The PDK used here is ASAP7 with modified .lib files: the timing, capacitance and power values were changed, while the .lef, .gds and wire RC files are unchanged. All results below are for the modified .lib, and differ from what the original PDK gives.

File: config.mk
export PLATFORM = asap7
export DESIGN_NAME = load_store_unit
export DESIGN_NICKNAME = d
export VERILOG_FILES = /design/src/rtl/lsu_pkg.sv /design/src/rtl/load_extend.sv /design/src/rtl/load_store_unit.sv
export SDC_FILE = /design/constraint.sdc
export NUM_CORES = 1
export LEC_CHECK = 0
export ABC_AREA = 0
export BC_NLDM_LIB_FILES = /design/modified/asap7sc7p5t_AO_RVT_FF_nldm_211120.lib /design/modified/asap7sc7p5t_INVBUF_RVT_FF_nldm_220122.lib /design/modified/asap7sc7p5t_OA_RVT_FF_nldm_211120.lib /design/modified/asap7sc7p5t_SIMPLE_RVT_FF_nldm_211120.lib /design/modified/asap7sc7p5t_SEQ_RVT_FF_nldm_220123.lib
export BUFFER_PORTS_ARGS = -buffer_cell BUFx2_ASAP7_75t_R
export CAP_MARGIN = 20
export CORE_UTILIZATION = 40
export CORNER = BC
export CTS_BUF_LIST = BUFx8_ASAP7_75t_R
export CTS_CLUSTER_SIZE = 20
export DETAILED_ROUTE_END_ITERATION = 8
export GPL_ROUTABILITY_DRIVEN = 0
export PLACE_DENSITY_LB_ADDON = 0.12
export SETUP_SLACK_MARGIN = 30.0
export SLEW_MARGIN = 10
export SYNTH_ARGS = -nofsm -noshare
export SYNTH_HDL_FRONTEND = slang
export SYNTH_SLANG_ARGS = --single-unit
export TNS_END_PERCENT = 30
File: constraint.sdc
# times in ps, capacitances in fF
create_clock -name clk -period 1730 [get_ports clk]
set_input_delay 346 -clock clk [delete_from_list [all_inputs] [get_ports clk]]
set_output_delay 346 -clock clk [all_outputs]
set_load 5 [all_outputs]
File: src/rtl/lsu_pkg.sv
// Shared types for the load/store unit: access sizes, fault codes, FSM states
// and the registered memory-request / response payloads.
package lsu_pkg;

    localparam int unsigned XLEN = 32;

    typedef enum logic [1:0] {
        SIZE_BYTE    = 2'b00,
        SIZE_HALF    = 2'b01,
        SIZE_WORD    = 2'b10,
        SIZE_ILLEGAL = 2'b11
    } size_e;

    typedef enum logic [1:0] {
        FAULT_NONE       = 2'b00,
        FAULT_MISALIGNED = 2'b01,
        FAULT_RANGE      = 2'b10,
        FAULT_BAD_SIZE   = 2'b11
    } fault_e;

    typedef enum logic [2:0] {
        ST_IDLE,
        ST_WRITE,
        ST_RD0,
        ST_RD1,
        ST_RD2,
        ST_RESP
    } state_e;

    typedef struct packed {
        logic [XLEN-1:0] addr;
        logic [XLEN-1:0] wdata;
        logic [1:0]      size;
        logic            we;
    } mem_req_t;

    typedef struct packed {
        logic [XLEN-1:0] rdata;
        fault_e          fault;
    } resp_t;

    // Bytes touched by an access; the illegal encoding is treated as a word.
    function automatic logic [2:0] size_nbytes(input logic [1:0] size);
        case (size)
            SIZE_BYTE: size_nbytes = 3'd1;
            SIZE_HALF: size_nbytes = 3'd2;
            default:   size_nbytes = 3'd4;
        endcase
    endfunction

endpackage

File: src/rtl/load_extend.sv
// Sign/zero extension of raw memory read data to a full register value.
module load_extend
    import lsu_pkg::*;
(
    input  logic [XLEN-1:0] data,
    input  logic [1:0]      size,
    input  logic            sign_ext,
    output logic [XLEN-1:0] result_c
);

    always_comb begin
        result_c = data;
        case (size)
            SIZE_BYTE: result_c = {{24{sign_ext & data[7]}},  data[7:0]};
            SIZE_HALF: result_c = {{16{sign_ext & data[15]}}, data[15:0]};
            default:   result_c = data;
        endcase
    end

endmodule

File: src/rtl/load_store_unit.sv
// Load/store sequencer: address generation, fault checks, memory timing
// and registered response toward the execute stage.
module load_store_unit
    import lsu_pkg::*;
#(
    parameter int unsigned MEM_BYTES        = 256,
    parameter bit          ALLOW_MISALIGNED = 1'b0
) (
    input  logic            clk,
    input  logic            rst,
    input  logic            req_valid,
    output logic            req_ready,
    input  logic            req_write,
    input  logic [1:0]      req_size,
    input  logic            req_signed,
    input  logic [XLEN-1:0] req_base,
    input  logic [XLEN-1:0] req_offset,
    input  logic [XLEN-1:0] req_wdata,
    output logic            resp_valid,
    input  logic            resp_ready,
    output logic [XLEN-1:0] resp_rdata,
    output logic [1:0]      resp_fault,
    output logic [XLEN-1:0] memory_address,
    output logic [XLEN-1:0] memory_in,
    output logic [1:0]      memory_size,
    output logic            memory_write_enable,
    input  logic [XLEN-1:0] memory_out
);

    state_e   state, state_next;
    mem_req_t mem_q, mem_next;
    resp_t    resp_q, resp_next;
    logic     resp_valid_q, resp_valid_next;
    logic     load_signed, load_signed_next;

    logic [XLEN-1:0] addr_c;
    logic [XLEN:0]   end_c;
    logic            misaligned_c;
    fault_e          fault_c;
    logic [XLEN-1:0] ext_c;

    assign req_ready           = (state == ST_IDLE) && !rst;
    assign resp_valid          = resp_valid_q;
    assign resp_rdata          = resp_q.rdata;
    assign resp_fault          = resp_q.fault;
    assign memory_address      = mem_q.addr;
    assign memory_in           = mem_q.wdata;
    assign memory_size         = mem_q.size;
    assign memory_write_enable = mem_q.we;

    // Effective address and fault classification (bad_size > misaligned > range).
    always_comb begin
        addr_c       = req_base + req_offset;
        end_c        = {1'b0, addr_c} + (XLEN+1)'(size_nbytes(req_size));
        misaligned_c = ((req_size == SIZE_HALF) && addr_c[0]) ||
                       ((req_size == SIZE_WORD) && (addr_c[1:0] != 2'b00));
        fault_c      = FAULT_NONE;
        if (req_size == SIZE_ILLEGAL) begin
            fault_c = FAULT_BAD_SIZE;
        end else if (!ALLOW_MISALIGNED && misaligned_c) begin
            fault_c = FAULT_MISALIGNED;
        end else if (end_c > (XLEN+1)'(MEM_BYTES)) begin
            fault_c = FAULT_RANGE;
        end
    end

    load_extend u_load_extend (
        .data     (memory_out),
        .size     (mem_q.size),
        .sign_ext (load_signed),
        .result_c (ext_c)
    );

    // Next-state and next-value logic for every registered output.
    always_comb begin
        state_next       = state;
        mem_next         = mem_q;
        mem_next.we      = 1'b0;
        resp_next        = resp_q;
        resp_valid_next  = resp_valid_q;
        load_signed_next = load_signed;

        case (state)
            ST_IDLE: begin
                if (req_valid) begin
                    mem_next.addr    = addr_c;
                    mem_next.wdata   = req_wdata;
                    mem_next.size    = req_size;
                    load_signed_next = req_signed;
                    if (fault_c != FAULT_NONE) begin
                        state_next      = ST_RESP;
                        resp_valid_next = 1'b1;
                        resp_next.rdata = '0;
                        resp_next.fault = fault_c;
                    end else if (req_write) begin
                        state_next  = ST_WRITE;
                        mem_next.we = 1'b1;
                    end else begin
                        state_next = ST_RD0;
                    end
                end
            end
            ST_WRITE: begin
                state_next      = ST_RESP;
                resp_valid_next = 1'b1;
                resp_next.rdata = '0;
                resp_next.fault = FAULT_NONE;
            end
            ST_RD0: state_next = ST_RD1;
            ST_RD1: state_next = ST_RD2;
            ST_RD2: begin
                state_next      = ST_RESP;
                resp_valid_next = 1'b1;
                resp_next.rdata = ext_c;
                resp_next.fault = FAULT_NONE;
            end
            ST_RESP: begin
                if (resp_ready) begin
                    state_next      = ST_IDLE;
                    resp_valid_next = 1'b0;
                end
            end
            default: state_next = ST_IDLE;
        endcase
    end

    always_ff @(posedge clk) begin
        if (rst) begin
            state        <= ST_IDLE;
            mem_q        <= '0;
            resp_q       <= '0;
            resp_valid_q <= 1'b0;
            load_signed  <= 1'b0;
        end else begin
            state        <= state_next;
            mem_q        <= mem_next;
            resp_q       <= resp_next;
            resp_valid_q <= resp_valid_next;
            load_signed  <= load_signed_next;
        end
    end

endmodule

File: asap7_excerpts/config.mk
# Some lines of asap7/config.mk
# The design's config.mk overrides what is set with ?=.
export DONT_USE_CELLS          = *x1p*_ASAP7* *xp*_ASAP7*
export DONT_USE_CELLS          += SDF* ICG*
export PLACE_DENSITY ?= 0.60
export MIN_ROUTING_LAYER       ?= M2
export MIN_CLK_ROUTING_LAYER   ?= M4
export MAX_ROUTING_LAYER       ?= M7
File: asap7_excerpts/tech.lef
# Some lines of asap7/lef/asap7_tech_1x_201209.lef
LAYER M1
  TYPE ROUTING ;
  DIRECTION VERTICAL ;
  PITCH 0.036 ;
  WIDTH 0.018 ;
END M1
LAYER M2
  TYPE ROUTING ;
  DIRECTION HORIZONTAL ;
  WIDTH 0.018 ;
  PITCH 0.045 0.036 ;
END M2
LAYER M3
  TYPE ROUTING ;
  DIRECTION VERTICAL ;
  PITCH 0.036 ;
  WIDTH 0.018 ;
END M3
LAYER M4
  TYPE ROUTING ;
  DIRECTION HORIZONTAL ;
  PITCH 0.048 ;
  WIDTH 0.024 ;
END M4
LAYER M5
  TYPE ROUTING ;
  DIRECTION VERTICAL ;
  PITCH 0.048 ;
  WIDTH 0.024 ;
END M5
LAYER M6
  TYPE ROUTING ;
  DIRECTION HORIZONTAL ;
  PITCH 0.064 ;
  WIDTH 0.032 ;
END M6
LAYER M7
  TYPE ROUTING ;
  DIRECTION VERTICAL ;
  PITCH 0.064 ;
  WIDTH 0.032 ;
  TYPE ROUTING ;
  DIRECTION VERTICAL ;
END M7
# Some lines of asap7/lef/asap7sc7p5t_28_R_1x_220121a.lef
SITE asap7sc7p5t
  CLASS CORE ;
  SIZE 0.054 BY 0.270 ;
END asap7sc7p5t
File: asap7_excerpts/setRC.tcl
# Some lines of asap7/setRC.tcl
# Resistance in kohm and capacitance in fF, per um of wire. Final timing uses extracted values instead.
set_layer_rc -layer M2 -resistance 4.62311E-02 -capacitance 1.84542E-01
set_layer_rc -layer M3 -resistance 3.63251E-02 -capacitance 1.53955E-01
set_layer_rc -layer M4 -resistance 2.03083E-02 -capacitance 1.89434E-01
set_layer_rc -layer M5 -resistance 1.93005E-02 -capacitance 1.71593E-01
set_layer_rc -layer M6 -resistance 1.18619E-02 -capacitance 1.76146E-01
set_layer_rc -layer M7 -resistance 1.25311E-02 -capacitance 1.47030E-01
set_wire_rc -signal -resistance 3.23151E-02 -capacitance 1.73323E-01
set_wire_rc -clock -resistance 5.13971E-02 -capacitance 1.44549E-01
File: asap7_excerpts/modified/cells.lib
/* Modified .lib (not the original ASAP7 values) */
/* An excerpt, not the whole library; the values are the modified ones that the flow read. It holds,
   for a selection of cell families, the type with the most instances after synthesis of run 1. Some
   cells of the worst setup path after layout of run 1 are included. Delay tables are given for some
   arcs of that path, cut to the rows and columns near its slews and loads. Of an arc's conditions,
   only those that set its delay on the path are kept. Further tables are examples, with their first
   few index points only. Units and nominal conditions, the same in each file, are given once.
   Everything else is left out. */
/* /design/modified/asap7sc7p5t_AO_RVT_FF_nldm_211120.lib (modified) */
library (asap7sc7p5t_AO_RVT_FF_nldm_211120) {
  delay_model : table_lookup;
  capacitive_load_unit (1,ff);
  leakage_power_unit : "1pW";
  time_unit : "1ps";
  voltage_unit : "1V";
  input_threshold_pct_fall : 50;
  input_threshold_pct_rise : 50;
  nom_voltage : 0.77;
  output_threshold_pct_fall : 50;
  output_threshold_pct_rise : 50;
  slew_lower_threshold_pct_fall : 10;
  slew_lower_threshold_pct_rise : 10;
  slew_upper_threshold_pct_fall : 90;
  slew_upper_threshold_pct_rise : 90;
  lu_table_template (delay_template_7x7_x1) {
    variable_1 : input_net_transition;
    variable_2 : total_output_net_capacitance;
  }
  cell (AO21x1_ASAP7_75t_R) {
    area : 0.08748;
    leakage_power () {
      value : 168.951;
    }
    pin (Y) {
      direction : output;
      function : "(A1 * A2) + (B)";
    }
    pin (A1) {
      direction : input;
      capacitance : 0.700609;
    }
    pin (A2) {
      direction : input;
      capacitance : 0.716615;
    }
    pin (B) {
      direction : input;
      capacitance : 0.716943;
    }
  }
  cell (AOI211x1_ASAP7_75t_R) {
    area : 0.17496;
    pin (Y) {
      direction : output;
      function : "(!A1 * !B * !C) + (!A2 * !B * !C)";
      timing () {
        related_pin : "C";
        timing_sense : negative_unate;
        timing_type : combinational;
        when : "(!A1 * A2 * !B)";
        cell_rise (delay_template_7x7_x1) {
          index_1 ("40, 80");
          index_2 ("0.72, 1.44");
          values ( \
            "26.5504, 33.6246", \
            "33.9475, 43.0085" \
          );
        }
      }
    }
    pin (A1) {
      direction : input;
      capacitance : 1.03482;
    }
    pin (A2) {
      direction : input;
      capacitance : 1.12661;
    }
    pin (B) {
      direction : input;
      capacitance : 1.10183;
    }
    pin (C) {
      direction : input;
      capacitance : 1.19744;
    }
  }
}
/* /design/modified/asap7sc7p5t_INVBUF_RVT_FF_nldm_220122.lib (modified) */
library (asap7sc7p5t_INVBUF_RVT_FF_nldm_211120) {
  lu_table_template (delay_template_7x7_x1) {
    variable_1 : input_net_transition;
    variable_2 : total_output_net_capacitance;
  }
  cell (BUFx2_ASAP7_75t_R) {
    area : 0.0729;
    leakage_power () {
      value : 135.687;
    }
    pin (Y) {
      direction : output;
      function : "A";
      timing () {
        related_pin : "A";
        timing_sense : positive_unate;
        timing_type : combinational;
        cell_fall (delay_template_7x7_x1) {
          index_1 ("5, 10");
          index_2 ("1.44, 2.88, 5.76");
          values ( \
            "17.0118, 19.819, 24.6647", \
            "19.0919, 21.9013, 26.7098" \
          );
        }
      }
    }
    pin (A) {
      direction : input;
      capacitance : 0.530879;
    }
  }
  cell (INVx1_ASAP7_75t_R) {
    area : 0.04374;
    leakage_power () {
      value : 55.7737;
    }
    pin (Y) {
      direction : output;
      function : "!A";
      timing () {
        related_pin : "A";
        timing_sense : negative_unate;
        timing_type : combinational;
        cell_rise (delay_template_7x7_x1) {
          index_1 ("5, 10");
          index_2 ("0.72, 1.44");
          values ( \
            "8.64874, 11.9373", \
            "11.11, 14.7376" \
          );
        }
      }
    }
    pin (A) {
      direction : input;
      capacitance : 0.60167;
    }
  }
}
/* /design/modified/asap7sc7p5t_OA_RVT_FF_nldm_211120.lib (modified) */
library (asap7sc7p5t_OA_RVT_FF_nldm_211120) {
  lu_table_template (delay_template_7x7_x1) {
    variable_1 : input_net_transition;
    variable_2 : total_output_net_capacitance;
  }
  power_lut_template (power_template_7x7_x1) {
    variable_1 : input_transition_time;
    variable_2 : total_output_net_capacitance;
  }
  cell (OA211x2_ASAP7_75t_R) {
    area : 0.11664;
    leakage_power () {
      value : 242.813;
    }
    pin (Y) {
      direction : output;
      function : "(A1 * B * C) + (A2 * B * C)";
      internal_power () {
        related_pin : "C";
        when : "(!A1 * A2 * B)";
        rise_power (power_template_7x7_x1) {
          index_1 ("5, 10");
          index_2 ("1.44, 2.88, 5.76");
          values ( \
            "0.232196, 0.238266, 0.247609", \
            "0.230043, 0.235908, 0.245331" \
          );
        }
      }
    }
    pin (A1) {
      direction : input;
      capacitance : 0.562813;
    }
    pin (A2) {
      direction : input;
      capacitance : 0.593236;
    }
    pin (B) {
      direction : input;
      capacitance : 0.454498;
    }
    pin (C) {
      direction : input;
      capacitance : 0.465151;
    }
  }
  cell (OA21x2_ASAP7_75t_R) {
    area : 0.10206;
    pin (Y) {
      direction : output;
      function : "(A1 * B) + (A2 * B)";
      timing () {
        related_pin : "B";
        timing_sense : positive_unate;
        timing_type : combinational;
        when : "(A1 * !A2)";
        cell_rise (delay_template_7x7_x1) {
          index_1 ("40, 80");
          index_2 ("1.44, 2.88, 5.76");
          values ( \
            "39.5177, 44.2717, 52.3667", \
            "46.8033, 51.6531, 59.866" \
          );
        }
      }
    }
    pin (A1) {
      direction : input;
      capacitance : 0.643091;
    }
    pin (A2) {
      direction : input;
      capacitance : 0.67443;
    }
    pin (B) {
      direction : input;
      capacitance : 0.661774;
    }
  }
}
/* /design/modified/asap7sc7p5t_SIMPLE_RVT_FF_nldm_211120.lib (modified) */
library (asap7sc7p5t_SIMPLE_RVT_FF_nldm_250407) {
  lu_table_template (delay_template_7x7) {
    variable_1 : input_net_transition;
    variable_2 : total_output_net_capacitance;
  }
  power_lut_template (power_template_7x7) {
    variable_1 : input_transition_time;
    variable_2 : total_output_net_capacitance;
  }
  cell (AND2x2_ASAP7_75t_R) {
    area : 0.08748;
    cell_leakage_power : 150.793;
    leakage_power () {
      value : 150.793;
    }
    pin (Y) {
      direction : output;
      function : "(A * B)";
    }
    pin (A) {
      direction : input;
      capacitance : 0.571182;
    }
    pin (B) {
      direction : input;
      capacitance : 0.582781;
    }
  }
  cell (AND5x1_ASAP7_75t_R) {
    area : 0.11664;
    pin (Y) {
      direction : output;
      function : "(A * B * C * D * E)";
      timing () {
        related_pin : "E";
        timing_sense : positive_unate;
        timing_type : combinational;
        cell_rise (delay_template_7x7) {
          index_1 ("10, 20, 40, 80");
          index_2 ("5.76, 11.52");
          values ( \
            "51.7987, 70.5744", \
            "52.993, 71.7677", \
            "54.7626, 73.6014", \
            "57.0391, 76.0921" \
          );
        }
      }
    }
    pin (A) {
      direction : input;
      capacitance : 0.571439;
    }
    pin (B) {
      direction : input;
      capacitance : 0.526249;
    }
    pin (C) {
      direction : input;
      capacitance : 0.524822;
    }
    pin (D) {
      direction : input;
      capacitance : 0.524497;
    }
    pin (E) {
      direction : input;
      capacitance : 0.566009;
    }
  }
  cell (FAx1_ASAP7_75t_R) {
    area : 0.20412;
    pin (CON) {
      direction : output;
      function : "(!A * !B) + (!A * !CI) + (!B * !CI)";
    }
    pin (SN) {
      direction : output;
      function : "(A * B * !CI) + (A * !B * CI) + (!A * B * CI) + (!A * !B * !CI)";
      timing () {
        related_pin : "CI";
        timing_sense : positive_unate;
        timing_type : combinational;
        when : "(!A * B)";
        cell_fall (delay_template_7x7) {
          index_1 ("10, 20, 40");
          index_2 ("2.88, 5.76");
          values ( \
            "71.9225, 118.802", \
            "75.9255, 122.888", \
            "84.0255, 131.195" \
          );
        }
      }
    }
    pin (A) {
      direction : input;
      capacitance : 2.4315;
    }
    pin (B) {
      direction : input;
      capacitance : 2.66796;
    }
    pin (CI) {
      direction : input;
      capacitance : 1.96504;
    }
  }
  cell (MAJx2_ASAP7_75t_R) {
    area : 0.13122;
    cell_leakage_power : 243.585;
    leakage_power () {
      value : 243.585;
    }
    pin (Y) {
      direction : output;
      function : "(A * B) + (A * C) + (B * C)";
    }
    pin (A) {
      direction : input;
      capacitance : 0.785506;
    }
    pin (B) {
      direction : input;
      capacitance : 1.48833;
    }
    pin (C) {
      direction : input;
      capacitance : 1.2817;
    }
  }
  cell (NAND2x1_ASAP7_75t_R) {
    area : 0.08748;
    cell_leakage_power : 86.1669;
    leakage_power () {
      value : 86.1669;
    }
    pin (Y) {
      direction : output;
      function : "(!A) + (!B)";
    }
    pin (A) {
      direction : input;
      capacitance : 1.24083;
    }
    pin (B) {
      direction : input;
      capacitance : 1.24263;
    }
  }
  cell (NAND2x2_ASAP7_75t_R) {
    area : 0.1458;
    pin (Y) {
      direction : output;
      function : "(!A) + (!B)";
      timing () {
        related_pin : "B";
        timing_sense : negative_unate;
        timing_type : combinational;
        cell_fall (delay_template_7x7) {
          index_1 ("20, 40");
          index_2 ("11.52, 23.04, 46.08, 92.16");
          values ( \
            "37.7334, 59.6601, 103.296, 190.495", \
            "47.7935, 71.213, 114.938, 202.272" \
          );
        }
      }
    }
    pin (A) {
      direction : input;
      capacitance : 2.41395;
    }
    pin (B) {
      direction : input;
      capacitance : 2.55502;
    }
  }
  cell (NOR2x1_ASAP7_75t_R) {
    area : 0.08748;
    cell_leakage_power : 110.095;
    leakage_power () {
      value : 110.095;
    }
    pin (Y) {
      direction : output;
      function : "(!A * !B)";
      timing () {
        related_pin : "B";
        timing_sense : negative_unate;
        timing_type : combinational;
        cell_rise (delay_template_7x7) {
          index_1 ("80, 160, 320");
          index_2 ("1.44, 2.88, 5.76");
          values ( \
            "24.5482, 34.3249, 49.584", \
            "31.6657, 44.3056, 64.4075", \
            "41.0586, 57.4943, 83.8039" \
          );
        }
      }
    }
    pin (A) {
      direction : input;
      capacitance : 1.23107;
    }
    pin (B) {
      direction : input;
      capacitance : 1.24773;
    }
  }
  cell (OR2x2_ASAP7_75t_R) {
    area : 0.08748;
    cell_leakage_power : 205.054;
    leakage_power () {
      value : 205.054;
    }
    pin (Y) {
      direction : output;
      function : "(A) + (B)";
      timing () {
        related_pin : "A";
        timing_sense : positive_unate;
        timing_type : combinational;
        cell_rise (delay_template_7x7) {
          index_1 ("5, 10, 20");
          index_2 ("1.44, 2.88, 5.76");
          values ( \
            "23.9966, 27.9535, 34.929", \
            "26.6186, 30.5652, 37.5537", \
            "31.5603, 35.5068, 42.4768" \
          );
        }
      }
    }
    pin (A) {
      direction : input;
      capacitance : 0.585601;
    }
    pin (B) {
      direction : input;
      capacitance : 0.583483;
    }
  }
  cell (XOR2x2_ASAP7_75t_R) {
    area : 0.16038;
    cell_leakage_power : 290.205;
    leakage_power () {
      value : 290.205;
    }
    pin (Y) {
      direction : output;
      function : "(A * !B) + (!A * B)";
      timing () {
        related_pin : "A";
        timing_sense : non_unate;
        timing_type : combinational;
        cell_rise (delay_template_7x7) {
          index_1 ("5, 10, 20");
          index_2 ("1.44, 2.88");
          values ( \
            "24.6444, 27.4026", \
            "26.2099, 28.9724", \
            "28.9324, 31.6973" \
          );
        }
      }
      internal_power () {
        related_pin : "B";
        rise_power (power_template_7x7) {
          index_1 ("5, 10, 20");
          index_2 ("1.44, 2.88");
          values ( \
            "1.08954, 1.10092", \
            "1.07922, 1.0929", \
            "1.07338, 1.08621" \
          );
        }
      }
    }
    pin (A) {
      direction : input;
      capacitance : 1.00578;
    }
    pin (B) {
      direction : input;
      capacitance : 1.09256;
    }
  }
}
/* /design/modified/asap7sc7p5t_SEQ_RVT_FF_nldm_220123.lib (modified) */
library (asap7sc7p5t_SEQ_RVT_FF_nldm_220123) {
  lu_table_template (delay_template_7x7) {
    variable_1 : input_net_transition;
    variable_2 : total_output_net_capacitance;
  }
  power_lut_template (passive_power_template_7x1) {
    variable_1 : input_transition_time;
  }
  cell (DFFHQNx1_ASAP7_75t_R) {
    area : 0.2916;
    leakage_power () {
      value : 284.819;
    }
    pin (QN) {
      direction : output;
      function : "IQN";
      timing () {
        related_pin : "CLK";
        timing_sense : non_unate;
        timing_type : rising_edge;
        cell_rise (delay_template_7x7) {
          index_1 ("5, 10, 20");
          index_2 ("0.72, 1.44, 2.88");
          values ( \
            "46.9193, 51.5498, 59.1207", \
            "49.1056, 53.6808, 61.2604", \
            "52.6695, 57.3027, 64.8723" \
          );
        }
      }
    }
    pin (CLK) {
      direction : input;
      capacitance : 0.50635;
      internal_power () {
        when : "(!D * !QN)";
        fall_power (passive_power_template_7x1) {
          index_1 ("5, 10");
          values ( \
            "0.503657, 0.499592" \
          );
        }
      }
    }
    pin (D) {
      direction : input;
      capacitance : 0.602709;
    }
    ff (IQN,IQNN) {
      clocked_on : "CLK";
      next_state : "!D";
    }
  }
}
The following results are with the modified .lib, not the original.
After elaboration in Yosys (flattened, before gate mapping) --
Cells that the tools add are included.
Word-level totals: register bits after elaboration 106, output and inout bits 103
Cells by class: $add $sub $neg 2, magnitude comparators 1, eq/ne operators 12, muxes and demuxes 18, bitwise logic cells 4, reduce and logical (&&, ||, !) cells 18
Operators by type and width (count):
- $pmux 34 s3 | 1
- $mux 34 | 2
- $pmux 32 s2 | 1
- $add 32x3->33 | 1
- $gt 33x9->1 const B | 1
- $add 32x32->32 | 1
- $pmux 3 s5 | 1
- $mux 3 | 3
- $mux 2 | 4
- $eq 3x2->1 const B | 2
- $eq 3x3->1 const B | 2
- $pmux 3 s2 | 1
- $reduce_bool 3->1 | 2
- $eq 2x1->1 const B | 2
- $eq 2x2->1 const B | 2
- $logic_not 2->1 | 2
- $mux 1 | 4
- $ne 2x2->1 const B | 2
- $reduce_and 2->1 | 2
- $reduce_and 4->1 | 1
- $reduce_bool 2->1 | 2
- $reduce_or 4->1 | 1
- $eq 3x1->1 const B | 1
- $logic_and 1x1->1 | 3
- other kinds (9) | 11

Longest topological paths before layout --
Gate-level depths: netlist of run 1.
depth after elaboration 11, gate-level depth with buffers 17

By module --
A second synthesis of run 1 with hierarchy kept.
Second synthesis, totals: cell total of the unflattened synthesis 975, area, all modules 120.008 µm²
By module, submodules not included:
- load_store_unit | instances 1, cells an instance 931, area each 115.430 µm², seq. area each 30.910 µm²
- load_extend | instances 1, cells an instance 44, area each 4.578 µm², seq. area each 0.000 µm²

Least setup slack after synthesis of run 1 --
Ideal clock, no wire load.
kind input to register, start point input port req_base[0], end point register resp_q, in the netlist resp_fault[1], library setup time 19.2 ps, arrival 981.6 ps, slack 729.3 ps, stages on the path 17, cell sequence AND2x2 > FAx1 > NOR2x1 > OA21x2 > FAx1 > AOI211x1 > OA211x2 > AND5x1 > AND5x1 > AND5x2 > AND5x1 > OA31x2 > OA211x2 > AO21x1 > BUFx6f > AND2x4 > AO32x2
Between the ends: longest elaborated chain between the ends 9
RTL lines:
- start, declared | RTL line load_store_unit.sv:16 | input logic [XLEN-1:0] req_base,
- $add 32x32->32 (*) | RTL line load_store_unit.sv:53 | addr_c = req_base + req_offset;
- $add 32x3->33 or $reduce_bool 2->1 (tied branches) | RTL line load_store_unit.sv:54, load_store_unit.sv:56
- $gt 33x9->1 or $logic_and 1x1->1 (tied branches) | RTL line load_store_unit.sv:62, load_store_unit.sv:56
- $mux 2 or $logic_or 1x1->1 (tied branches) | RTL line load_store_unit.sv:62, load_store_unit.sv:55
- $mux 2 (*) | RTL line load_store_unit.sv:60 | end else if (!ALLOW_MISALIGNED && misaligned_c) begin
- $mux 2 (*) | RTL line load_store_unit.sv:58 | if (req_size == SIZE_ILLEGAL) begin
- $mux 34 or $reduce_bool 2->1 (tied branches) | RTL line load_store_unit.sv:90 | if (fault_c != FAULT_NONE) begin
- $mux 34 or $ne 2x1->1 (tied branches)
- $pmux 34 s3 or $reduce_and 3->1 (tied branches)
- end signal, assigned | RTL line load_store_unit.sv:137 | resp_q <= resp_next;
- end, declared | RTL line load_store_unit.sv:32 | resp_t resp_q, resp_next;
Mark *: on every way between the ends. The rest lies on a longest branch, timed or not. The select of a mux whose other input is x is not followed. A chain may end at the register's enable or synchronous reset.

Final worst setup path of run 1 --
start point input port req_base[0], end point register resp_valid_q, in the netlist resp_valid
Between the ends: longest elaborated chain between the ends 9
RTL lines:
- $add 32x32->32 (*) | RTL line load_store_unit.sv:53
- $add 32x3->33 or $reduce_bool 2->1 (tied branches) | RTL line load_store_unit.sv:54, load_store_unit.sv:56
- $gt 33x9->1 or $logic_and 1x1->1 (tied branches) | RTL line load_store_unit.sv:62, load_store_unit.sv:56
- $mux 2 or $logic_or 1x1->1 (tied branches) | RTL line load_store_unit.sv:62, load_store_unit.sv:55
- $mux 2 (*) | RTL line load_store_unit.sv:60
- $mux 2 (*) | RTL line load_store_unit.sv:58
- $reduce_bool 2->1 (*) | RTL line load_store_unit.sv:90
- $ne 2x1->1 (no source line) (*)
- $reduce_and 4->1 (no source line) (*)
- end signal, assigned | RTL line load_store_unit.sv:138 | resp_valid_q <= resp_valid_next;
- end, declared | RTL line load_store_unit.sv:33 | logic resp_valid_q, resp_valid_next;
Mark *: on every way between the ends. The rest lies on a longest branch, timed or not.

The excerpt's cells in the synthesized netlist of run 1 --
Cells by type:
- INVx1 | count 148, area of all instances 6.474 µm²
- DFFHQNx1 | count 106, area of all instances 30.910 µm²
- AO21x1 | count 79, area of all instances 6.911 µm²
- OA211x2 | count 78, area of all instances 9.098 µm²
- AND2x2 | count 66, area of all instances 5.774 µm²
- OA21x2 | count 48, area of all instances 4.899 µm²
- OR2x2 | count 47, area of all instances 4.112 µm²
- BUFx2 | count 47, area of all instances 3.426 µm²
- XOR2x2 | count 44, area of all instances 7.057 µm²
- NAND2x1 | count 27, area of all instances 2.362 µm²
- NOR2x1 | count 27, area of all instances 2.362 µm²
- MAJx2 | count 26, area of all instances 3.412 µm²
- AOI211x1 | count 20, area of all instances 3.499 µm²
- AND5x1 | count 9, area of all instances 1.050 µm²
- FAx1 | count 2, area of all instances 0.408 µm²
- NAND2x2 | count 1, area of all instances 0.146 µm²
- types not in the excerpt (30) | count 184, area of all instances 23.620 µm²
- all cells | count 959, area of all instances 115.517 µm²

Cell delays on the worst setup path of the routed design of run 1 --
Extracted parasitics: loads include the wires, and delays are computed at the effective capacitance, not at the whole load.
Launch: kind input to register, input arrival 346.0 ps
Arcs:
- BUFx2 | arc A to Y, edge in and out fall to fall, wire delay to the input 0.1 ps, slew at the input 0.2 ps, fanout 5, load capacitance 4.38 fF, arc delay 20.2 ps
- AND2x2 | arc A to Y, edge in and out fall to fall, wire delay to the input 0.3 ps, slew at the input 18.7 ps, fanout 1, load capacitance 2.02 fF, arc delay 23.9 ps
- FAx1 | arc CI to SN, edge in and out fall to fall, wire delay to the input 0.1 ps, slew at the input 10.5 ps, fanout 4, load capacitance 4.51 fF, arc delay 97.9 ps
- NOR2x1 | arc B to Y, edge in and out fall to rise, wire delay to the input 0.3 ps, slew at the input 120.0 ps, fanout 2, load capacitance 1.60 fF, arc delay 29.3 ps
- OA21x2 | arc B to Y, edge in and out rise to rise, wire delay to the input 0.2 ps, slew at the input 40.1 ps, fanout 1, load capacitance 2.01 fF, arc delay 41.4 ps
- FAx1 | arc CI to CON, edge in and out rise to fall, wire delay to the input 0.1 ps, slew at the input 19.9 ps, fanout 3, load capacitance 3.18 fF, arc delay 33.6 ps
- AOI211x1 | arc C to Y, edge in and out fall to rise, wire delay to the input 0.3 ps, slew at the input 53.5 ps, fanout 1, load capacitance 0.62 fF, arc delay 27.9 ps
- OA211x2 | arc C to Y, edge in and out rise to rise, wire delay to the input 0.1 ps, slew at the input 36.1 ps, fanout 3, load capacitance 2.60 fF, arc delay 47.8 ps
- AND5x1 | arc D to Y, edge in and out rise to rise, wire delay to the input 0.4 ps, slew at the input 25.8 ps, fanout 1, load capacitance 0.83 fF, arc delay 37.7 ps
- AND5x1 | arc E to Y, edge in and out rise to rise, wire delay to the input 0.1 ps, slew at the input 15.7 ps, fanout 1, load capacitance 1.29 fF, arc delay 37.9 ps
- AND5x2 | arc D to Y, edge in and out rise to rise, wire delay to the input 0.1 ps, slew at the input 18.7 ps, fanout 4, load capacitance 3.61 fF, arc delay 40.8 ps
- AND5x1 | arc E to Y, edge in and out rise to rise, wire delay to the input 0.5 ps, slew at the input 22.0 ps, fanout 2, load capacitance 1.91 fF, arc delay 40.6 ps
- OA31x2 | arc A1 to Y, edge in and out rise to rise, wire delay to the input 0.1 ps, slew at the input 22.4 ps, fanout 1, load capacitance 0.58 fF, arc delay 44.3 ps
- OA211x2 | arc C to Y, edge in and out rise to rise, wire delay to the input 0.0 ps, slew at the input 13.8 ps, fanout 2, load capacitance 3.41 fF, arc delay 45.8 ps
- NAND2x2 | arc B to Y, edge in and out rise to fall, wire delay to the input 0.3 ps, slew at the input 29.5 ps, fanout 23, load capacitance 25.41 fF, arc delay 64.8 ps
- OA211x2 | arc A2 to Y, edge in and out fall to fall, wire delay to the input 1.2 ps, slew at the input 126.3 ps, fanout 1, load capacitance 0.85 fF, arc delay 84.5 ps
- AO21x1 | arc B to Y, edge in and out fall to fall, wire delay to the input 0.1 ps, slew at the input 21.7 ps, fanout 1, load capacitance 0.74 fF, arc delay 31.5 ps
At the end point: arrival 1100.1 ps, required time 1781.5 ps, slack 681.4 ps

The following results are with the modified .lib, not the original.
==> results of run 1 <==
stage by stage:
stage	instance area, sq um	setup slack, ps	hold WS, ps	utilization [%]
3_3_place_gp	132	617	78.2	46.7
2_1_floorplan	116	729	75.4	-
4_1_cts	135	682	79.0	47.5
3_5_place_dp	132	613	78.1	46.7
5_1_grt	135	662	82.7	47.5
6_report	135	681	79.0	47.5
sequential cells by signal, summed over array words and instances, names as in the netlist:
name	cells
resp_fault	2
memory_size	2
resp_valid	1
state	3
memory_write_enable	1
memory_in	32
resp_rdata	32
memory_address	32
load_signed	1
report_power, final:
part           leakage [uW]  switching, uW  internal (uW)
Sequential           0.0326           3.35           72.0
Combinational         0.129           76.5           63.4
Clock               0.00304           34.4           32.6
Total                 0.165            114            168
cell type report:
cell class	count	share of cell area [%]
multi-input cells	649	54.6
flip-flops and latches	106	22.9
repair buffers	242	13.1
inverters	150	4.90
well taps	124	2.68
clock buffers	9	1.17
clock inverters	7	0.627
critical path: stages:
cell and delay [ps]:
BUFx2 20, AND2x2 24, FAx1 98, NOR2x1 29, OA21x2 41, FAx1 34
AOI211x1 28, OA211x2 48, AND5x1 38, AND5x1 38, AND5x2 41, AND5x1 41
OA31x2 44, OA211x2 46, NAND2x2 65, OA211x2 85, AO21x1 32
placed cells by master (no fill, tap or decap), types with 10 or more instances in the layout:
cell	netlist	routed
AO21x1	79	79
OA211x2	78	78
OA22x2	17	17
AND2x2	66	66
NAND2x1	27	26
INVx1	148	147
AOI21x1	11	11
AOI211x1	20	20
NOR2x1	27	27
AND3x1	27	27
OR2x2	47	47
DFFHQNx1	106	106
XNOR2x2	23	23
OAI21x1	10	10
MAJx2	26	26
AOI22x1	10	10
XOR2x2	44	44
BUFx2	47	238
OR3x1	10	10
OA21x2	48	48
AND4x1	21	21
worst min path at each step:
stage | startpoint | cells past startpoint | endpoint | slack (ps)
floorplan | resp_fault[0] | 2 | resp_fault[0] | 75
global placement | resp_fault[0] | 2 | resp_fault[0] | 78
detailed placement | resp_fault[0] | 2 | resp_fault[0] | 78
CTS | resp_fault[0] | 2 | resp_fault[0] | 79
global route | resp_fault[0] | 2 | resp_fault[0] | 83
finish | resp_fault[0] | 2 | resp_fault[0] | 79
cell families after synthesis:
| family | synth area share, % |
|---|---|
| and+or+nand+nor | 20.3 |
| AOI/OAI and AO/OA | 30.7 |
| adders and majority gates | 3.43 |
| DFF | 26.8 |
| buffers and inverters | 9.53 |
| xor gates and xnor gates | 9.30 |
metal layers:
metal  routed length [microns]  part of all wire [%]  track usage [%]
M6                           0                     0                0
M5                         150                   5.6             3.36
M4                         166                   6.2             2.04
M7                           0                     0                0
M3                        1270                    47             17.4
M2                        1090                    41             20.5
==> flow_summary.toml, run 1 <==
[setup_path]
r2r_slack_ps = 1183
start_kind = "primary input"
ff2ff_path_depth = 8
critPathKind = "in2reg"
crit_start = "req_base[0]"
reg2reg_from = "state[2]"
crit_required_ps = 1782
crit_path_end_kind = "flip-flop"
crit_end = "resp_valid"
arrival_ps = 1100
cp_max_fo = 23
reg2reg_to = "resp_rdata[15]"

[synthesis]
ys_top_cells_by_count = "148 x INVx1, 106 x DFFHQNx1, 79 x AO21x1, 78 x OA211x2, 66 x AND2x2"
synth.most_common_cell = "INVx1"
yosysTopAreaCellShare_pct = 26.8
synth_area_leaders = "DFFHQNx1 27%, OA211x2 7.9%, XOR2x2 6.1%, AO21x1 6.0%, INVx1 5.6%"
syn_area_sq_um = 116
seq_area_frac_synth_pct = 26.8
synth_seq_cells = 106
yosysWarningCount = 1
syn-num-nets = 1097
synth_cells = 959
synth_cell_types = 46
synth-main-ff-cell = "DFFHQNx1"
synth_top_cell_by_area = "DFFHQNx1"
async_flop_share_pct = 0
avgSynthCellArea_sq_um = 0.120

[floorplan]
io-pin-count = 239
coreArea_sq_um = 284
dieArea_sq_um = 361
die_h_microns = 19.0
die_x_microns = 19.0
start_util_pct = 40.7
row_count = 62

[clocking]
clk_path_buf_depth = 2
post_cts_resize_count = 0
htreeDepth = 3
cts_tree = "built"
clk_latency_ps = 54
cts.sinks = 106
cts_hold_buffers = 0
cts_buffers = 9
clockRootBuffer = "BUFx8"
cts_setup_buffers = 0
clk_pin_slew_ps = 20

[layout]
drive_gt1_share_pct = 54.4
nFillCells = 1673
regArea_sq_um = 30.9
stdcell_count = 1287
diodes = 0
area_growth_syn_to_layout_pct = 16.8
final_net_count = 1296
multi_input_area_sq_um = 73.7

[grt]
grt_max_degree = 82
grt-ovfl-total = 0
grt_pass1_wl_mm = 4.19
grtUsageTotal_pct = 8.86
grt_pass1_vias = 8426

[drt]
via_per_inst = 7.00
dr.pass1.iters = 4
drt-wirelength-per-cell_microns = 2.08
drt-total-wl_mm = 2.68
ant_nets = 0
route.detailed.drc = 0
vias = 9005
drt_iter0_drc = 209

[sta]
slew_viol_final = 0
setup_tns_ps = 0
fmax_mhz = 954
worst_pin_slew_ps = 190
fin_crit_sh_pct = 60.6
fin_skew_ps = 3.34
relSlewSlack_pct = 40.6
hold_viol = 0
rsz0062_at_grt = "false"
finalSetupViolations = 0
fin_crit_ps = 1049

[job]
cap_violations = 0

[outcome]
status = "finished clean"

[power_and_ir_drop]
powerDensity_nw_per_um2 = 2090
peakVddDrop_mv = 0.638
total_power_uw = 282
leakage_uw = 0.165

[placed_design]
hpwl_mm = 2.12
post-place-cells = 1271
port_buffers = 238

[min_path]
hold_class = "reg2reg"
Power figures use the tool's default switching activity.
==> run 2, diff against run 1 <==
==> constraint.sdc (replaced) <==
# times in ps, capacitances in fF
create_clock -name clk -period 1000 [get_ports clk]
set_input_delay 200 -clock clk [delete_from_list [all_inputs] [get_ports clk]]
set_output_delay 200 -clock clk [all_outputs]
set_load 5 [all_outputs]
The following results are with the modified .lib, not the original.
==> flow_summary.toml, run 2 (synthesized netlist as in run 1, its figures left out) <==
[sta]
fmax_mhz = 1140
fin_skew_ps = 3.42
relSlewSlack_pct = 30.1
finalSetupViolations = 0
fin_crit_sh_pct = 87.6
worst_pin_slew_ps = 224
hold_viol = 0
slew_viol_final = 0
fin_crit_ps = 876
setup_tns_ps = 0
rsz0062_at_grt = "false"

[placed_design]
hpwl_mm = 2.11
port_buffers = 238

[layout]
multi_input_area_sq_um = 73.7
final_common_cell = "BUFx2"
nFillCells = 1597
regArea_sq_um = 30.9
final_net_count = 1297
diodes = 0
drive_gt1_share_pct = 54.4
most-common-layout-cells = "238 x BUFx2, 148 x INVx1, 106 x DFFHQNx1"
area_growth_syn_to_layout_pct = 17.0

[drt]
drt-total-wl_mm = 2.70
drt-wirelength-per-cell_microns = 2.09
vias = 8974
drt_iter0_drc = 131
route.detailed.drc = 0
dr.pass1.iters = 4
via_per_inst = 6.97
ant_nets = 0

[floorplan]
dieArea_sq_um = 361
start_util_pct = 40.7
die_x_microns = 19.0
row_count = 62
coreArea_sq_um = 284
die_h_microns = 19.0
io-pin-count = 239

[clocking]
clk_path_buf_depth = 2
clockRootBuffer = "BUFx8"
cts_hold_buffers = 0
cts_buffers = 9
cts_tree = "built"
cts_setup_buffers = 0
htreeDepth = 3
cts.sinks = 106
clk_pin_slew_ps = 19
clk_latency_ps = 54
post_cts_resize_count = 0

[outcome]
status = "finished clean"

[setup_path]
ff2ff_path_depth = 5
crit_path_end_kind = "flip-flop"
arrival_ps = 917
crit_required_ps = 1041
reg2reg_to = "memory_in[24]"
r2r_slack_ps = 479
reg2reg_from = "state[1]"
critPathKind = "in2reg"
start_kind = "primary input"
cp_max_fo = 17

[grt]
grt_use_m3_pct = 17.7
grt-ovfl-total = 0
grt_max_degree = 82
m4_usage_pct = 2.19
grt_pass1_wl_mm = 4.20
grtUsageTotal_pct = 8.87
grt_pass1_vias = 8448
grt.busiest_layer = "M2"
grt_use_m2_pct = 19.8

[power_and_ir_drop]
peakVddDrop_mv = 1.14
leakage_uw = 0.165
total_power_uw = 489
powerDensity_nw_per_um2 = 3620

[min_path]
min_delay_path_depth = 2
min_to = "resp_rdata[30]"
hp-start = "resp_rdata[30]"
hold_class = "reg2reg"

[job]
cap_violations = 0
[run 2: power breakdown]
| group | switching [uW] | total [uW] | internal, uW |
|---|---|---|---|
| clock network | 60.0 | 116 | 56.4 |
| registers | 5.80 | 130 | 124 |
| logic | 132 | 242 | 110 |
[run 2: final cells by class]
type                    count  share of cell area, %
inverters                 150                   4.89
repair buffers            243                   13.2
clock inverters             7                  0.776
well taps                 124                   2.67
flip-flops and latches    106                   22.9
multi-input cells         649                   54.5
clock buffers               9                   1.16
[run 2: metrics by stage]
step	setup slack [ps]	util (%)	area, sq um	std cells	hold WS (ps)
global placement	68.9	46.7	133	1272	78.5
floorplan	145	-	116	959	75.4
finish	124	47.6	135	1288	80.1
global route	104	47.6	135	1288	82.6
CTS	124	47.6	135	1288	80.2
detailed placement	62.1	46.7	133	1272	79.3
[run 2: routing by layer]
layer / vias up / wire length (microns)
M1: 3707 / -
M5: 0 / 163
M4: 156 / 175
M7: - / 0
M6: 0 / 0
M3: 417 / 1260
M2: 4694 / 1100
[run 2: worst max-delay path: stages]
cell and delay, ps:
BUFx2 20, AND2x2 24, FAx1 100, NOR2x1 28, OA21x2 41, FAx1 34
AOI211x1 28, OA211x2 48, AND5x1 37, AND5x1 38, AND5x2 41, AND5x1 40
OA31x2 44, OA211x2 46, NAND2x2 30, BUFx3 45, OR4x1 56, INVx2 12
[run 2: how the worst max path moves through the flow]
stage                              from                   to  slack [ps]
final                       req_base[0]  memory_write_enable         124
after global routing        req_base[0]  memory_write_enable         104
after CTS                   req_base[0]  memory_write_enable         124
after detailed placement    req_base[0]  memory_write_enable          62
after global placement    req_offset[0]  memory_write_enable          69
after floorplan             req_base[0]        resp_fault[1]         145
==> run 3, diff against run 2 <==
--- a/config.mk
+++ b/config.mk
@@ -9,6 +9,7 @@
 export BC_NLDM_LIB_FILES = /design/modified/asap7sc7p5t_AO_RVT_FF_nldm_211120.lib /design/modified/asap7sc7p5t_INVBUF_RVT_FF_nldm_220122.lib /design/modified/asap7sc7p5t_OA_RVT_FF_nldm_211120.lib /design/modified/asap7sc7p5t_SIMPLE_RVT_FF_nldm_211120.lib /design/modified/asap7sc7p5t_SEQ_RVT_FF_nldm_220123.lib
 export BUFFER_PORTS_ARGS = -buffer_cell BUFx2_ASAP7_75t_R
 export CAP_MARGIN = 20
+export CORE_MARGIN = 1.5
 export CORE_UTILIZATION = 40
 export CORNER = BC
 export CTS_BUF_LIST = BUFx8_ASAP7_75t_R
The following results are with the modified .lib, not the original.
==> flow_summary.toml, run 3 (synthesized netlist as in run 1, its figures left out) <==
[setup_path]
arrival_ps = 929
crit_path_end_kind = "flip-flop"
crit_start = "req_offset[0]"
critPathMaxStageDelay_ps = 98
cp_slowest_cell = "FAx1"
crit_required_ps = 1053
reg2reg_from = "state[1]"
cp_max_fo = 16
cp_num_buf_inv = 1
r2r_slack_ps = 475
start_kind = "primary input"
reg2reg_to = "memory_in[16]"
critPathKind = "in2reg"
crit_family = "compound AO/OA/AOI/OAI gates"
worstPathCellList = "BUFx2, AND2x2, FAx1, NOR2x1, OA21x2, FAx1, AOI211x1, OA211x2, AND5x1, AND5x1, AND5x2, AND5x1, OA31x2, OA211x2, NAND2x2, OA211x2, AO21x1"
ff2ff_path_depth = 5

[power_and_ir_drop]
total_power_uw = 494
peakVddDrop_mv = 1.12
powerDensity_nw_per_um2 = 3630
leakage_uw = 0.165

[clocking]
cts_setup_buffers = 0
cts_hold_buffers = 0
htreeDepth = 3
clk_latency_ps = 55
clk_path_buf_depth = 2
clockRootBuffer = "BUFx8"
cts_tree = "built"
cts_buffers = 9
post_cts_resize_count = 0
clk_pin_slew_ps = 20
cts.sinks = 106

[placed_design]
post-place-cells = 1272
hpwl_mm = 2.24
placed_cell_area_sq_um = 133
port_buffers = 238

[min_path]
min_delay_path_depth = 2
min_to = "resp_fault[0]"
hold_class = "reg2reg"
hp-start = "resp_fault[0]"

[sta]
worst_pin_slew_ps = 226
setup_tns_ps = 0
fin_crit_sh_pct = 87.6
hold_slack_ps = 80.0
hold_viol = 0
rsz0062_at_grt = "false"
slew_viol_final = 0
relSlewSlack_pct = 29.2
fmax_mhz = 1140
finalSetupViolations = 0
fin_skew_ps = 3.68
fin_crit_ps = 876

[floorplan]
dieArea_sq_um = 400
coreArea_sq_um = 284
die_x_microns = 20.0
row_count = 62
io-pin-count = 239
die_h_microns = 20.0
start_util_pct = 40.7

[drt]
ant_nets = 0
route.detailed.drc = 0
dr.pass1.iters = 3
drt-total-wl_mm = 2.83
via_per_inst = 7.02
drt_iter0_drc = 221
drt-wirelength-per-cell_microns = 2.20
vias = 9042

[layout]
final_common_cell = "BUFx2"
final_net_count = 1297
final_area_sq_um = 136
regArea_sq_um = 30.9
stdcell_count = 1288
multi_input_area_sq_um = 73.7
drive_gt1_share_pct = 54.5
most-common-layout-cells = "238 x BUFx2, 147 x INVx1, 106 x DFFHQNx1"
diodes = 0
area_growth_syn_to_layout_pct = 17.7
nFillCells = 1623

[grt]
grtUsageTotal_pct = 8.30
grt_pass1_vias = 8359
grt_pass1_wl_mm = 4.38
grt_max_degree = 82
grt-ovfl-total = 0

[outcome]
status = "finished clean"

[job]
cap_violations = 0
run 3: how the worst max path moves through the flow:
stage                         end  slack [ps]  depth (start not counted)
floorplan           resp_fault[1]         145                         17
global placement       resp_valid          61                         17
detailed placement     resp_valid          56                         17
CTS                    resp_valid         126                         17
global route           resp_valid         103                         17
finish                 resp_valid         124                         17
run 3: routing by layer:
layer  track usage [%]  vias up  routed length [microns]
M1                   -     3707                        -
M2                18.5     4787                     1150
M3                16.4      395                     1330
M4                2.00      153                      175
M5                3.50        0                      184
M6                   0        0                        0
M7                   0        -                        0
run 3: power breakdown:
group | leakage, uW | total (uW) | internal, uW | switching (uW)
logic | 0.129 | 243 | 110 | 132
registers | 0.0326 | 130 | 124 | 5.79
clock network | 0.00327 | 121 | 57.7 | 63.2
total | 0.165 | 494 | 292 | 201
run 3: worst register-to-register path, stage delays in order, from the launching register on:
cell and delay, ps:
DFFHQNx1 80, AND3x1 106, NAND2x2 158, BUFx3 73
OR2x2 54, OA211x2 37
run 3: metrics by stage:
stage	utilization, %	setup WS, ps
6_report	47.9	124
3_3_place_gp	46.7	61.4
2_1_floorplan	-	145
5_1_grt	47.9	103
3_5_place_dp	46.7	56.1
4_1_cts	47.9	126
run 3: area by class of cell:
type	count	area share (%)
well taps	124	2.66
clock buffers	9	1.16
inverters	150	4.86
repair buffers	243	13.1
clock inverters	7	1.33
flip-flops and latches	106	22.7
multi-input cells	649	54.2
